## src/rtl/hog_pkg.sv

```systemverilog
// hog_pkg: shared HOG constants, block assembler FSM states and block packing helper.
package hog_pkg;

    localparam int HOG_BIN_COUNT   = 9;
    localparam int HOG_BLOCK_CELLS = 4;
    localparam int HOG_BIN_WIDTH   = 14;
    localparam int HOG_HIST_WIDTH  = HOG_BIN_WIDTH * HOG_BIN_COUNT;
    localparam int HOG_BLOCK_WIDTH = HOG_HIST_WIDTH * HOG_BLOCK_CELLS;

    typedef enum logic [0:0] {
        FILL = 1'b0,
        EMIT = 1'b1
    } hog_state_t;

    function automatic logic [HOG_BLOCK_WIDTH-1:0] pack_block(
        input logic [HOG_HIST_WIDTH-1:0] tl,
        input logic [HOG_HIST_WIDTH-1:0] tr,
        input logic [HOG_HIST_WIDTH-1:0] bl,
        input logic [HOG_HIST_WIDTH-1:0] br
    );
        return {br, bl, tr, tl};
    endfunction

endpackage

```

## src/rtl/cell_row_buffer.sv

```systemverilog
// cell_row_buffer: one row of cell histograms; read returns the old entry at addr while it is being overwritten.
module cell_row_buffer #(
    parameter int DEPTH = 4,
    parameter int WIDTH = 126,
    parameter int AW    = (DEPTH > 1) ? $clog2(DEPTH) : 1
) (
    input  logic             clk,
    input  logic             we,
    input  logic [AW-1:0]    addr,
    input  logic [WIDTH-1:0] wdata,
    output logic [WIDTH-1:0] rdata
);

    logic [WIDTH-1:0] mem [DEPTH];

    assign rdata = mem[addr];

    // No reset: the first row of every frame rewrites all entries before they are read.
    always_ff @(posedge clk) begin
        if (we) mem[addr] <= wdata;
    end

endmodule

```

## src/rtl/cell_block_assembler.sv

```systemverilog
// cell_block_assembler: buffers one row of cell histograms and emits every overlapping 2x2 block {BR,BL,TR,TL}.
// Define CELL_BLOCK_COORD_EN to add block_x/block_y outputs carrying the TL cell coordinates.
module cell_block_assembler
    import hog_pkg::*;
#(
    parameter int OUTPUT_BIN_WIDTH = 14,
    parameter int IMAGE_WIDTH      = 32,
    parameter int IMAGE_HEIGHT     = 32,
    parameter int CELL_SIZE        = 8,
    parameter int HISTOGRAM_WIDTH  = OUTPUT_BIN_WIDTH * 9,
    parameter int BLOCK_WIDTH      = HISTOGRAM_WIDTH * 4
) (
    input  logic                       clk,
    input  logic                       rst,
    input  logic                       in_valid,
    output logic                       in_ready,
    input  logic [HISTOGRAM_WIDTH-1:0] cell_histogram,
    output logic                       out_valid,
    input  logic                       out_ready,
    output logic [BLOCK_WIDTH-1:0]     block_histogram,
    output logic                       out_last
`ifdef CELL_BLOCK_COORD_EN
    ,
    output logic [$clog2(IMAGE_WIDTH/CELL_SIZE)-1:0]  block_x,
    output logic [$clog2(IMAGE_HEIGHT/CELL_SIZE)-1:0] block_y
`endif
);

    localparam int CELLS_X = IMAGE_WIDTH / CELL_SIZE;
    localparam int CELLS_Y = IMAGE_HEIGHT / CELL_SIZE;
    localparam int CXW     = (CELLS_X > 1) ? $clog2(CELLS_X) : 1;
    localparam int CYW     = (CELLS_Y > 1) ? $clog2(CELLS_Y) : 1;
    localparam logic [CXW-1:0] CX_LAST = CXW'(CELLS_X - 1);
    localparam logic [CYW-1:0] CY_LAST = CYW'(CELLS_Y - 1);

    hog_state_t                 state;
    logic [CXW-1:0]             cx;
    logic [CYW-1:0]             cy;
    logic [HISTOGRAM_WIDTH-1:0] old_cell;
    logic [HISTOGRAM_WIDTH-1:0] top_left_reg;
    logic [HISTOGRAM_WIDTH-1:0] left_reg;
    logic [BLOCK_WIDTH-1:0]     packed_blk;
    logic                       accept;
    logic                       load;
    logic                       cx_wrap;
    logic                       frame_end;

    assign in_ready  = !out_valid || out_ready;
    assign accept    = in_valid && in_ready;
    assign cx_wrap   = cx == CX_LAST;
    assign frame_end = cx_wrap && (cy == CY_LAST);
    assign load      = accept && (state == EMIT) && (cx != '0);

    cell_row_buffer #(
        .DEPTH (CELLS_X),
        .WIDTH (HISTOGRAM_WIDTH),
        .AW    (CXW)
    ) u_row_buf (
        .clk   (clk),
        .we    (accept),
        .addr  (cx),
        .wdata (cell_histogram),
        .rdata (old_cell)
    );

    generate
        if (HISTOGRAM_WIDTH == HOG_HIST_WIDTH && BLOCK_WIDTH == HOG_BLOCK_WIDTH) begin : g_pkg_pack
            assign packed_blk = pack_block(top_left_reg, old_cell, left_reg, cell_histogram);
        end else begin : g_local_pack
            assign packed_blk = {cell_histogram, left_reg, old_cell, top_left_reg};
        end
    endgenerate

    always_ff @(posedge clk or negedge rst) begin
        if (!rst) begin
            state           <= FILL;
            cx              <= '0;
            cy              <= '0;
            top_left_reg    <= '0;
            left_reg        <= '0;
            out_valid       <= 1'b0;
            out_last        <= 1'b0;
            block_histogram <= '0;
`ifdef CELL_BLOCK_COORD_EN
            block_x         <= '0;
            block_y         <= '0;
`endif
        end else begin
            if (accept) begin
                cx    <= cx_wrap ? '0 : cx + 1'b1;
                cy    <= cx_wrap ? ((cy == CY_LAST) ? '0 : cy + 1'b1) : cy;
                state <= (state == FILL && cx_wrap) ? EMIT :
                         (state == EMIT && frame_end) ? FILL : state;
                if (state == EMIT) begin
                    top_left_reg <= old_cell;
                    left_reg     <= cell_histogram;
                end
            end
            // Loads only happen on accept, so a stalled block can never be overwritten.
            if (load) begin
                block_histogram <= packed_blk;
                out_last        <= frame_end;
`ifdef CELL_BLOCK_COORD_EN
                block_x         <= cx - 1'b1;
                block_y         <= cy - 1'b1;
`endif
            end
            out_valid <= load || (out_valid && !out_ready);
        end
    end

endmodule

```

## config.mk

```make
export PLATFORM = ihp-sg13g2
export DESIGN_NAME = cell_block_assembler
export DESIGN_NICKNAME = d
export VERILOG_FILES = /design/src/rtl/hog_pkg.sv /design/src/rtl/cell_row_buffer.sv /design/src/rtl/cell_block_assembler.sv
export SDC_FILE = /design/constraint.sdc
export NUM_CORES = 1
export LEC_CHECK = 0
export ABC_CLOCK_PERIOD_IN_PS = 2300
export BUFFER_PORTS_ARGS = -buffer_cell sg13g2_buf_2
export CORE_UTILIZATION = 50
export DETAILED_ROUTE_END_ITERATION = 12
export PLACE_DENSITY = 0.84
export SLEW_MARGIN = 20
export SYNTH_ARGS = -nofsm -noshare
export SYNTH_HDL_FRONTEND = slang
export SYNTH_SLANG_ARGS = --single-unit
```

## constraint.sdc

```tcl
create_clock -name clk -period 2.3 [get_ports clk]
set_input_delay 0.575 -clock clk [delete_from_list [all_inputs] [get_ports clk]]
set_output_delay 0.575 -clock clk [all_outputs]
set_load 0.02 [all_outputs]
```

==> results of run 1 <==
power groups by stage:
stage | clock, mW | sequential [mW] | combinational, mW
after floorplan | 0 | 50.5 | 14.8
after global placement | 0 | 49.5 | 23.5
after detailed placement | 0 | 49.7 | 24.1
after CTS | 19.9 | 49.7 | 24.4
after global routing | 20.7 | 50.5 | 25.7
final | 19.8 | 49.7 | 24.2
logic make-up after synthesis:
logic type | count (synthesis) | synth area share
AND/OR/NAND/NOR | 14 | 0.001534
multiplexers | 1386 | 0.2961
AO/OA/AOI/OAI | 2 | 0.0002331
XOR/XNOR | 4 | 0.0006215
other | 1 | 0.00007768
buffers and inverters | 305 | 0.03706
flip-flops | 1267 | 0.6644
routing by layer:
| layer | track usage | wire [um] | up-vias |
|---|---|---|---|
| Metal2 | 0.2437 | 94590 | 13368 |
| Metal3 | 0.1633 | 78060 | 239 |
| Metal5 | 0 | 0 | - |
| Metal1 | - | - | 14355 |
| Metal4 | 0.0008168 | 1748 | 0 |
placed cells by master, fill, tap and decap left out, drive strengths merged:
| master | count |
|---|---|
| and2 | 1 |
| tiehi | 504 |
| nand3 | 2 |
| a21oi | 1 |
| and3 | 1 |
| a21o | 1 |
| inv | 1 |
| nor2 | 1 |
| nand2b | 2 |
| nand2 | 3 |
| and4 | 2 |
| mux2 | 1260 |
| or2 | 1 |
| nand3b | 1 |
| mux4 | 126 |
| xnor2 | 2 |
| xor2 | 2 |
| buf | 1286 |
| dfrbpq | 1267 |
worst min path at each step:
stage / slack [ns] / depth (start not counted) / end
6_report: 0.28 / 1 / cy[1]
2_1_floorplan: 0.26 / 1 / cy[1]
3_3_place_gp: 0.27 / 1 / cy[1]
3_5_place_dp: 0.27 / 1 / cy[1]
4_1_cts: 0.28 / 2 / block_histogram[401]
5_1_grt: 0.28 / 2 / block_histogram[468]
stage by stage:
stage / hold WS (ns) / util
after global routing: 0.2813 / 0.6122
after CTS: 0.2774 / 0.6122
after floorplan: 0.2589 / -
after detailed placement: 0.2716 / 0.5606
after global placement: 0.2694 / 0.5606
final: 0.2766 / 0.6122
final cells by class:
cell class                      instances  area [um^2]
Clock buffer                          210         9526
Fill cell                            7832        71470
Inverter                                1        5.443
Multi-Input combinational cell       1406        27890
Sequential cell                      1267        62070
Tie cell                              504         3658
Timing Repair Buffer                 1076         9703
==> summary.md, run 1 <==
* dfrbpq_1 (66%), mux2_1 (24%), mux4_1 (5.1%), buf_4 (1.3%), buf_1 (1.1%) — Synth area leaders
* 5 — number of H-tree levels
* 0 — Post-CTS Hold Buffers
* 0 — cts repair resizes
* 0.5573 — Final GP Congestion
* 0 — DRC violation count after routing
* 0.24 ns — longest individual stage delay on the worst path
* finished, violations left — result of the run
* no — setup repair after global routing missed its margin
* 27962 — vias after detailed routing
* 4 — combined buffer and inverter count along the critical path
* 17 — pin count of the biggest net entering global routing
* dfrbpq_1 — dominant synthesized flop cell
* 93.64 mW — Total Power Consumption
* register — category of the worst setup path capture point
* block_histogram x504, u_row_buf.mem x504 — largest registers ranked by flip-flop count
* 4254 — cell total after placement
* register to register — path type of the worst min-delay path
* 1 — Yosys Warn Count
* 0.01070 ns — final worst clock skew
* 4 — largest buffer count on any clock path
* 0 ns — TNS Setup
* 72.20 mW — internal power
* 1267 — total clock sinks
* 31287 — number of global-route vias before repair
* 0.09014 ns — worst setup timing slack at the placement stage
* 829.8 nW/um^2 — power density of the placed cells
* 20.79% — area growth from synthesis to layout
* 174400 um — routed wire length
* out_ready — critical path startpoint
* buffers and inverters — kind of cell with the highest combined delay on the critical path
* input pin to register — critical path class
* 1267 — number of synthesized register bits
* 21.43 mW — switching power
* buf_2, nand2b_1, and3_2, nand2b_2, buf_8, buf_2, buf_1, mux2_1 — cell chain of the critical path
* 208 — Inserted Clock Buffers
* 0 — max-cap viol count
* block_histogram[108] — Worst setup endpoint
* 130100 um — Post-DP HPWL
* 637 — ports placed on the boundary
* 0 — TAP cells
* 0.8350 — Slew Limit Headroom
* 0.03 ns — clock-pin slew on the worst setup and hold paths
* 39.07 um — drt wl/cell
* 218300 um^2 — area of the die
* dfrbpq_1 — most used standard cell by instance count after synthesis
* buf_16 — cell at the root of the clock tree
* 1 — antenna violations before repair
* 0 — Antenna Nets Post-Route
* 4 — number of detailed-routing iterations run before antenna repair
* nand2b_1 — Critical-path top delay cell
* 93420 um^2 — area of the mapped netlist
* 112800 um^2 — finished layout cell area
* 467.3 um — die span in y
* 1 — max-fanout violation count
* dfrbpq_1 — leading area contributor after synthesis
* 0.2200 — share of cells above drive strength 1
* 0 — post-CTS setup buffers
* 0 — Antenna Cells
* 4464 — post-route non-filler standard cell count
* 0 — number of setup violations in the final report
* 0.4136 ns — pin slew with the least headroom to its limit
* cy[1] — HP Start
* 0.5069 — initial core utilization
* 0.5710 ns — final setup slack of the worst path
* block_histogram[108] — Critical R2R Capture
* fanout limit — violations in the final reports
* 0.6644 — fraction of synthesized cell area taken by the top area cell type
* 0.6644 — sequential-to-total area share from yosys stat
* 11.42 mV — worst supply voltage drop on vdd
* 0.530 — portion of total power attributed to sequential cells
* 0.258 — part of the power in combinational logic
* 2.02 ns — Critical Path AT
* 4594 — net total in the final layout
* 0.1003 — aggregate global-route resource usage
* 2.59 ns — Worst Path Required
* 7 — number of cells on the worst reg-to-reg path
* 0.64 ns — R2R setup slack
* out_valid — reg-to-reg critical path startpoint
* 31.36 um^2 — average size of a mapped cell
* 0 — final count of pins violating max slew
* 255200 um — global-route wire length before repair
* 184300 um^2 — core area
* 6.264 — Vias/cell
* 0.7517 — fraction of the cycle the final worst path needs
* 0.212 — clock network power share
* dfrbpq_1 (1267), mux2_1 (1260), buf_1 (141), mux4_1 (126), buf_4 (82) — most instantiated cells after synthesis
* 1091 — DRC marker count from the first detailed-route iteration
* 113 — number of core rows
* 2979 — number of instances in the synthesized netlist
* 8 — total stage count of the critical path
* 8 — maximum fanout count along the critical path
* 23 — Distinct cells, synth
* 0 — hold violation total from the final report
* 103300 um^2 — post-detailed-placement cell area
* built — clock tree from TritonCTS
* 5542 nW — Leakage Power
* 0.5784 GHz — Peak Freq
* 467.3 um — horizontal die dimension
* 0.42 ns — latest clock arrival within the worst-skew pair
* 0.2289 — share of total power consumed by net switching
* 1.729 ns — final critical-path required period
* 636 — buffers added on ports
* buf_2 — dominant cell type by count on the critical path
* 0 — grt total ovfl
* input pin — critical path startpoint category
No activity file was read; power rests on OpenSTA's default activity.
==> run 2, diff against run 1 <==
--- a/config.mk
+++ b/config.mk
@@ -5,7 +5,7 @@
 export SDC_FILE = /design/constraint.sdc
 export NUM_CORES = 1
 export LEC_CHECK = 0
-export ABC_CLOCK_PERIOD_IN_PS = 2300
+export ABC_CLOCK_PERIOD_IN_PS = 1800
 export BUFFER_PORTS_ARGS = -buffer_cell sg13g2_buf_2
 export CORE_UTILIZATION = 50
 export DETAILED_ROUTE_END_ITERATION = 12
==> constraint.sdc (replaced) <==
create_clock -name clk -period 1.8 [get_ports clk]
set_input_delay 0.45 -clock clk [delete_from_list [all_inputs] [get_ports clk]]
set_output_delay 0.45 -clock clk [all_outputs]
set_load 0.02 [all_outputs]
==> run 2 against run 1 <==
The flow still finishes with violations (fanout limit). Core utilization grew 1.2 points. Sequential power grew 28%. Register-to-register slack lost 0.43 ns. First-iteration DRC count grew 12%. Worst setup slack lost 0.37 ns. Sequential share of layout area shrank 1.1 points. Critical path depth shrank 5. Hold slack lost 0.0050 ns. Combinational power grew 34%. Critical path type is now register to output port.
==> summary.md, run 2 (synthesis gave the netlist of run 1 again) <==
* 4 — largest buffer count on any clock path, unchanged
* 0 — Antenna Cells, unchanged
* 184300 um^2 — core area, unchanged
* 0.5069 — initial core utilization, unchanged
* 0 — hold violation total from the final report, unchanged
* 1267 — total clock sinks, unchanged
* buf_16 — cell at the root of the clock tree
* 28147 — vias after detailed routing, +0.66%
* built — clock tree from TritonCTS
* 0.5574 — Final GP Congestion, about the same
* 4 — number of detailed-routing iterations run before antenna repair, unchanged
* 0.1029 — aggregate global-route resource usage, +0.002610
* 636 — buffers added on ports, unchanged
* 637 — ports placed on the boundary, unchanged
* 467.3 um — die span in y, unchanged
* register — critical path startpoint category
* 1.35 ns — Worst Path Required, -1.24 ns
* 115100 um^2 — finished layout cell area, +2.0%
* no — setup repair after global routing missed its margin
* 0.42 ns — latest clock arrival within the worst-skew pair, about the same
* fanout limit — violations in the final reports
* out_valid — critical path startpoint
* 27.72 mW — switching power, +29%
* 0.209 — clock network power share, -0.003
* cell_histogram[94] — HP Start
* output port — category of the worst setup path capture point
* 0 — TAP cells, unchanged
* input pin to register — path type of the worst min-delay path
* 261200 um — global-route wire length before repair, +2.4%
* 0 — grt total ovfl, unchanged
* 208 — Inserted Clock Buffers, unchanged
* 0 — DRC violation count after routing, unchanged
* 0.524 — portion of total power attributed to sequential cells, -0.006
* finished, violations left — result of the run
* 467.3 um — horizontal die dimension, unchanged
* 0 — final count of pins violating max slew, unchanged
* 17 — pin count of the biggest net entering global routing, unchanged
* 113 — number of core rows, unchanged
* 133800 um — Post-DP HPWL, +2.8%
* 0.268 — part of the power in combinational logic, +0.010
* 0.2286 — share of total power consumed by net switching, -0.0003107
* 0 — number of setup violations in the final report, unchanged
* 1.597 ns — final critical-path required period
* dfrbpq_1 — commonest non-fill, non-tap cell in the layout
* 0 — antenna violations before repair, -1
* out_valid — reg-to-reg critical path startpoint
* 0.2420 — share of cells above drive strength 1, +0.02203
* 0.8871 — fraction of the cycle the final worst path needs
* 1222 — DRC marker count from the first detailed-route iteration, +12%
* 1 — max-fanout violation count, unchanged
* 0.02032 ns — final worst clock skew, +0.009613 ns
* 0.03 ns — clock-pin slew on the worst setup and hold paths, about the same
* 1053 nW/um^2 — power density of the placed cells, +27%
* 0 — post-CTS setup buffers, unchanged
* 0 — max-cap viol count, unchanged
* 93.56 mW — internal power, +30%
* 177900 um — routed wire length, +2.0%
* 4638 — net total in the final layout, +0.96%
* 218300 um^2 — area of the die, unchanged
* dfrbpq_1 (1267), mux2_1 (1260), buf_2 (724) — most frequent cells in the layout
* register to output port — critical path class
* 0.8666 — Slew Limit Headroom, +0.03158
* block_histogram x504, u_row_buf.mem x504 — largest registers ranked by flip-flop count
* 1.15 ns — Critical Path AT, -0.87 ns
* 31665 — number of global-route vias before repair, +1.2%
* 0 — Antenna Nets Post-Route, unchanged
* 5 — number of H-tree levels, unchanged
* 0 — cts repair resizes, unchanged
* 11.58 mV — worst supply voltage drop on vdd, +1.4%
* 5 — maximum fanout count along the critical path, -3
* 0.6262 GHz — Peak Freq
* 105600 um^2 — post-detailed-placement cell area, +2.2%
* 5488 nW — Leakage Power, -0.97%
* 39.46 um — drt wl/cell, +1.0%
* 0.3345 ns — pin slew with the least headroom to its limit, -0.07917 ns
* 6.244 — Vias/cell, -0.32%
* 0 — Post-CTS Hold Buffers, unchanged
* 23.25% — area growth from synthesis to layout
* 121.3 mW — Total Power Consumption, +30%
[run 2: cell count changes in the layout (fill, tap and decap cells not counted)]
cell / change
buf_2: -7
buf_4: +9
buf_1: -65
buf_16: +8
buf_8: +99
[run 2: worst max-delay path, cell delays in order (launching register included)]
cell and delay, ns:
dfrbpq_1 0.22, nand2b_1 0.21, buf_2 0.16, buf_2 0.14
[run 2: per-stage QoR]
step           setup WS (ns)  hold WS, ns  setup TNS (ns)  std cells  utilization
3_5_place_dp         -0.1073       0.2773          -1.517       4298       0.5730
2_1_floorplan         0.3423       0.2589               0       3482            -
6_report              0.2032       0.2716               0       4508       0.6247
4_1_cts              0.08814       0.1323               0       4508       0.6247
3_3_place_gp       -0.009385       0.2700         -0.1228       4294       0.5728
5_1_grt              0.04086       0.1459               0       4508       0.6247
[run 2: layout make-up]
| class | count | area [um^2] |
|---|---|---|
| inverters | 1 | 5.443 |
| tie cells | 504 | 3658 |
| repair buffers | 1120 | 12000 |
| clock buffers | 210 | 9526 |
| fillers | 7572 | 69180 |
| multi-input cells | 1406 | 27890 |
| flip-flops and latches | 1267 | 62070 |
[run 2: power by group through the flow]
| stage | clock network (mW) | registers (mW) | logic, mW |
|---|---|---|---|
| after floorplan | 0 | 64.5 | 18.9 |
| after global placement | 0 | 63.2 | 31.6 |
| after detailed placement | 0 | 63.6 | 32.3 |
| after CTS | 25.4 | 63.6 | 32.7 |
| after global routing | 26.4 | 64.6 | 34.5 |
| final | 25.3 | 63.5 | 32.5 |
[run 2: worst paths after layout]
kind                            depth (start not counted)  slack [ns]                    to
min in group asynchronous                               3        0.44  block_histogram[142]
max in group asynchronous                               6        0.73     top_left_reg[109]
worst min register to register                          1        0.29                 cy[0]
worst max-delay path                                    3        0.20              in_ready
worst max register to register                          9        0.21  block_histogram[102]
worst min-delay path                                    2        0.27  u_row_buf.mem[1][94]
[run 2: routing by layer]
layer / GRT usage / vias to the layer above / routed length, um
Metal2: 0.2518 / 13451 / 97330
Metal4: 0.0002849 / 0 / 1677
Metal3: 0.1665 / 245 / 78890
Metal5: 0 / - / 0
Metal1: - / 14451 / -
==> run 3, diff against run 2 <==
--- a/config.mk
+++ b/config.mk
@@ -9,7 +9,9 @@
 export BUFFER_PORTS_ARGS = -buffer_cell sg13g2_buf_2
 export CORE_UTILIZATION = 50
 export DETAILED_ROUTE_END_ITERATION = 12
+export GPL_TIMING_DRIVEN = 0
 export PLACE_DENSITY = 0.84
+export REMOVE_ABC_BUFFERS = 1
 export SLEW_MARGIN = 20
 export SYNTH_ARGS = -nofsm -noshare
 export SYNTH_HDL_FRONTEND = slang
==> run 3 against run 2 <==
The flow still finishes with violations (fanout limit). Critical path depth up 4. Clock-buffer cell count unchanged. Global-route usage up 0.30 points. First-iteration DRC count down 9.7%. Final area down 1.4%. Via count up 1.2%. Highest routed layer is now Metal5. Non-clock buffer count down 68. Final cell count down 1.5%. Total power down 0.63%. Core utilization down 0.88 points. Sequential power down 0.8%. Die area unchanged. Critical path type is now input pin to async pin.
==> summary.md, run 3 (synthesis gave the netlist of run 1 again) <==
* finished, violations left — result of the run
* fanout limit — violations in the final reports
* 0 — number of setup violations in the final report, unchanged
* 184300 um^2 — core area, unchanged
* 0 — final count of pins violating max slew, unchanged
* buf_1 — dominant cell type by count on the critical path
* 27.53 mW — switching power, -0.71%
* 0 — DRC violation count after routing, unchanged
* 0.5579 — Final GP Congestion, about the same
* 0.4840 ns — pin slew with the least headroom to its limit, +0.1495 ns
* 4 — largest buffer count on any clock path, unchanged
* input pin to register — path type of the worst min-delay path
* 1062 nW/um^2 — power density of the placed cells, +0.79%
* 0.5689 GHz — Peak Freq, -9.2%
* dfrbpq_1 (1265), mux2_1 (1260), buf_2 (724) — most frequent cells in the layout
* 6.413 — Vias/cell, +2.7%
* 0.41 ns — latest clock arrival within the worst-skew pair, about the same
* 0.02 ns — clock-pin slew on the worst setup and hold paths, about the same
* block_histogram x504, u_row_buf.mem x504 — largest registers ranked by flip-flop count
* 0.5069 — initial core utilization, unchanged
* 218300 um^2 — area of the die, unchanged
* dfrbpq_1 — commonest non-fill, non-tap cell in the layout
* 0.523 — portion of total power attributed to sequential cells, about the same
* 4225 — cell total after placement, -1.7%
* 1267 — total clock sinks, unchanged
* async pin — category of the worst setup path capture point
* 2 — count of cells along the worst hold path, unchanged
* 0.09 ns — R2R setup slack, -0.12 ns
* 637 — ports placed on the boundary, unchanged
* 5522 nW — Leakage Power, +0.62%
* 0 — Post-CTS Hold Buffers, unchanged
* 8 — maximum fanout count along the critical path, +3
* 0.9766 — fraction of the cycle the final worst path needs, +0.08948
* 0.8070 — Slew Limit Headroom, -0.05963
* 0 — hold violation total from the final report, unchanged
* 0 — grt total ovfl, unchanged
* 267300 um — global-route wire length before repair, +2.3%
* 6 — number of cells on the worst reg-to-reg path, -3
* 0 — TAP cells, unchanged
* 41.52 um — drt wl/cell, +5.2%
* 0.266 — part of the power in combinational logic, -0.002
* input pin — critical path startpoint category
* buf_16 — cell at the root of the clock tree
* 7 — total stage count of the critical path, +4
* 0.2372 — share of cells above drive strength 1, -0.004852
* 0 — max-cap viol count, unchanged
* buffers and inverters — kind of cell with the highest combined delay on the critical path
* 636 — buffers added on ports, unchanged
* 31764 — number of global-route vias before repair, +0.31%
* buf_1 — Critical-path top delay cell
* 7 — combined buffer and inverter count along the critical path, +5
* u_row_buf.mem[2][56] — hold path endpoint
* 2.06 ns — Worst Path Required, +0.71 ns
* 0 — Antenna Nets Post-Route, unchanged
* 33.74 mV — worst supply voltage drop on vdd, +190%
* 0.27 ns — longest individual stage delay on the worst path, +0.05 ns
* 7781 — count of fill cells added during filler insertion, +2.8%
* 4441 — post-route non-filler standard cell count, -1.5%
* 113 — number of core rows, unchanged
* 1 — max-fanout violation count, unchanged
* input pin to async pin — critical path class
* 208 — Inserted Clock Buffers, unchanged
* 21.50% — area growth from synthesis to layout
* 467.3 um — die span in y, unchanged
* 0.2673 ns — Worst Hold Margin, -0.004372 ns
* 0 ns — TNS Setup, unchanged
* 92.99 mW — internal power, -0.61%
* built — clock tree from TritonCTS
* 1 — antenna violations before repair, +1
* 1.758 ns — final critical-path required period, +0.1611 ns
* buf_2, buf_4, buf_1, buf_1, buf_1, buf_1, buf_2 — cell chain of the critical path
* 5 — number of detailed-routing iterations run before antenna repair, +1
* 0.211 — clock network power share, +0.002
* 0.1059 — aggregate global-route resource usage, +0.002999
* 120.5 mW — Total Power Consumption, -0.63%
* 0.2284 — share of total power consumed by net switching, about the same
* 28482 — vias after detailed routing, +1.2%
* 4570 — net total in the final layout, -1.5%
* 1103 — DRC marker count from the first detailed-route iteration, -9.7%
* 2.02 ns — Critical Path AT, +0.87 ns
* 184400 um — routed wire length, +3.6%
* 17 — pin count of the biggest net entering global routing, unchanged
* block_histogram[219] — Critical R2R Capture
* 467.3 um — horizontal die dimension, unchanged
* cell_histogram[56] — HP Start
* cx[1] — reg-to-reg critical path startpoint
* 135600 um — Post-DP HPWL, +1.3%
* 5 — number of H-tree levels, unchanged
* 0.01033 ns — final worst clock skew, -0.009988 ns
run 3: worst max path at each step:
stage                         start                    to  slack [ns]
after floorplan           out_ready    block_histogram[0]       -9.55
after global placement    out_ready  block_histogram[458]      -16.97
after detailed placement  out_ready  block_histogram[407]       -2.61
after CTS                     cx[1]  block_histogram[475]      0.0008
after global routing          cx[1]   block_histogram[98]       -0.02
final                           rst  block_histogram[314]        0.04
run 3: layout make-up:
type | count | area [um^2] | share of cell area
timing repair buffer | 1052 | 10350 | 0.09114
multi-input combinational | 1406 | 27900 | 0.2458
tie | 504 | 3658 | 0.03222
antenna | 1 | 5.443 | 0.00004795
inverter | 1 | 5.443 | 0.00004795
sequential | 1267 | 62070 | 0.5468
clock buffer | 210 | 9526 | 0.08392
run 3: what timing repair did:
item                                    4_1_cts  5_1_grt
resized for setup                           311       58
pin swaps                                     5        2
endpoints found under the setup margin     1453      690
setup buffers                                 9        3
run 3: metrics by stage:
stage	cell area [um^2]	worst slack (ns)	utilization
3_5_place_dp	102400	-2.609	0.5554
3_3_place_gp	99390	-16.97	0.5392
2_1_floorplan	93620	-9.551	-
5_1_grt	113500	-0.02275	0.6158
4_1_cts	113100	0.0008162	0.6138
6_report	113500	0.04211	0.6158
run 3: power by group through the flow:
| stage | logic (mW) | registers (mW) | clock network [mW] |
|---|---|---|---|
| after floorplan | 19.0 | 62.7 | 0 |
| after global placement | 28.1 | 60.6 | 0 |
| after detailed placement | 30.8 | 63.1 | 0 |
| after CTS | 32.0 | 63.0 | 25.5 |
| after global routing | 34.2 | 64.1 | 26.5 |
| final | 32.1 | 63.0 | 25.4 |
run 3: per-layer routing:
| layer | wire length [um] | GRT usage |
|---|---|---|
| Metal4 | 1742 | 0.001653 |
| Metal5 | 21 | 0 |
| Metal3 | 83060 | 0.1737 |
| Metal2 | 99560 | 0.2550 |
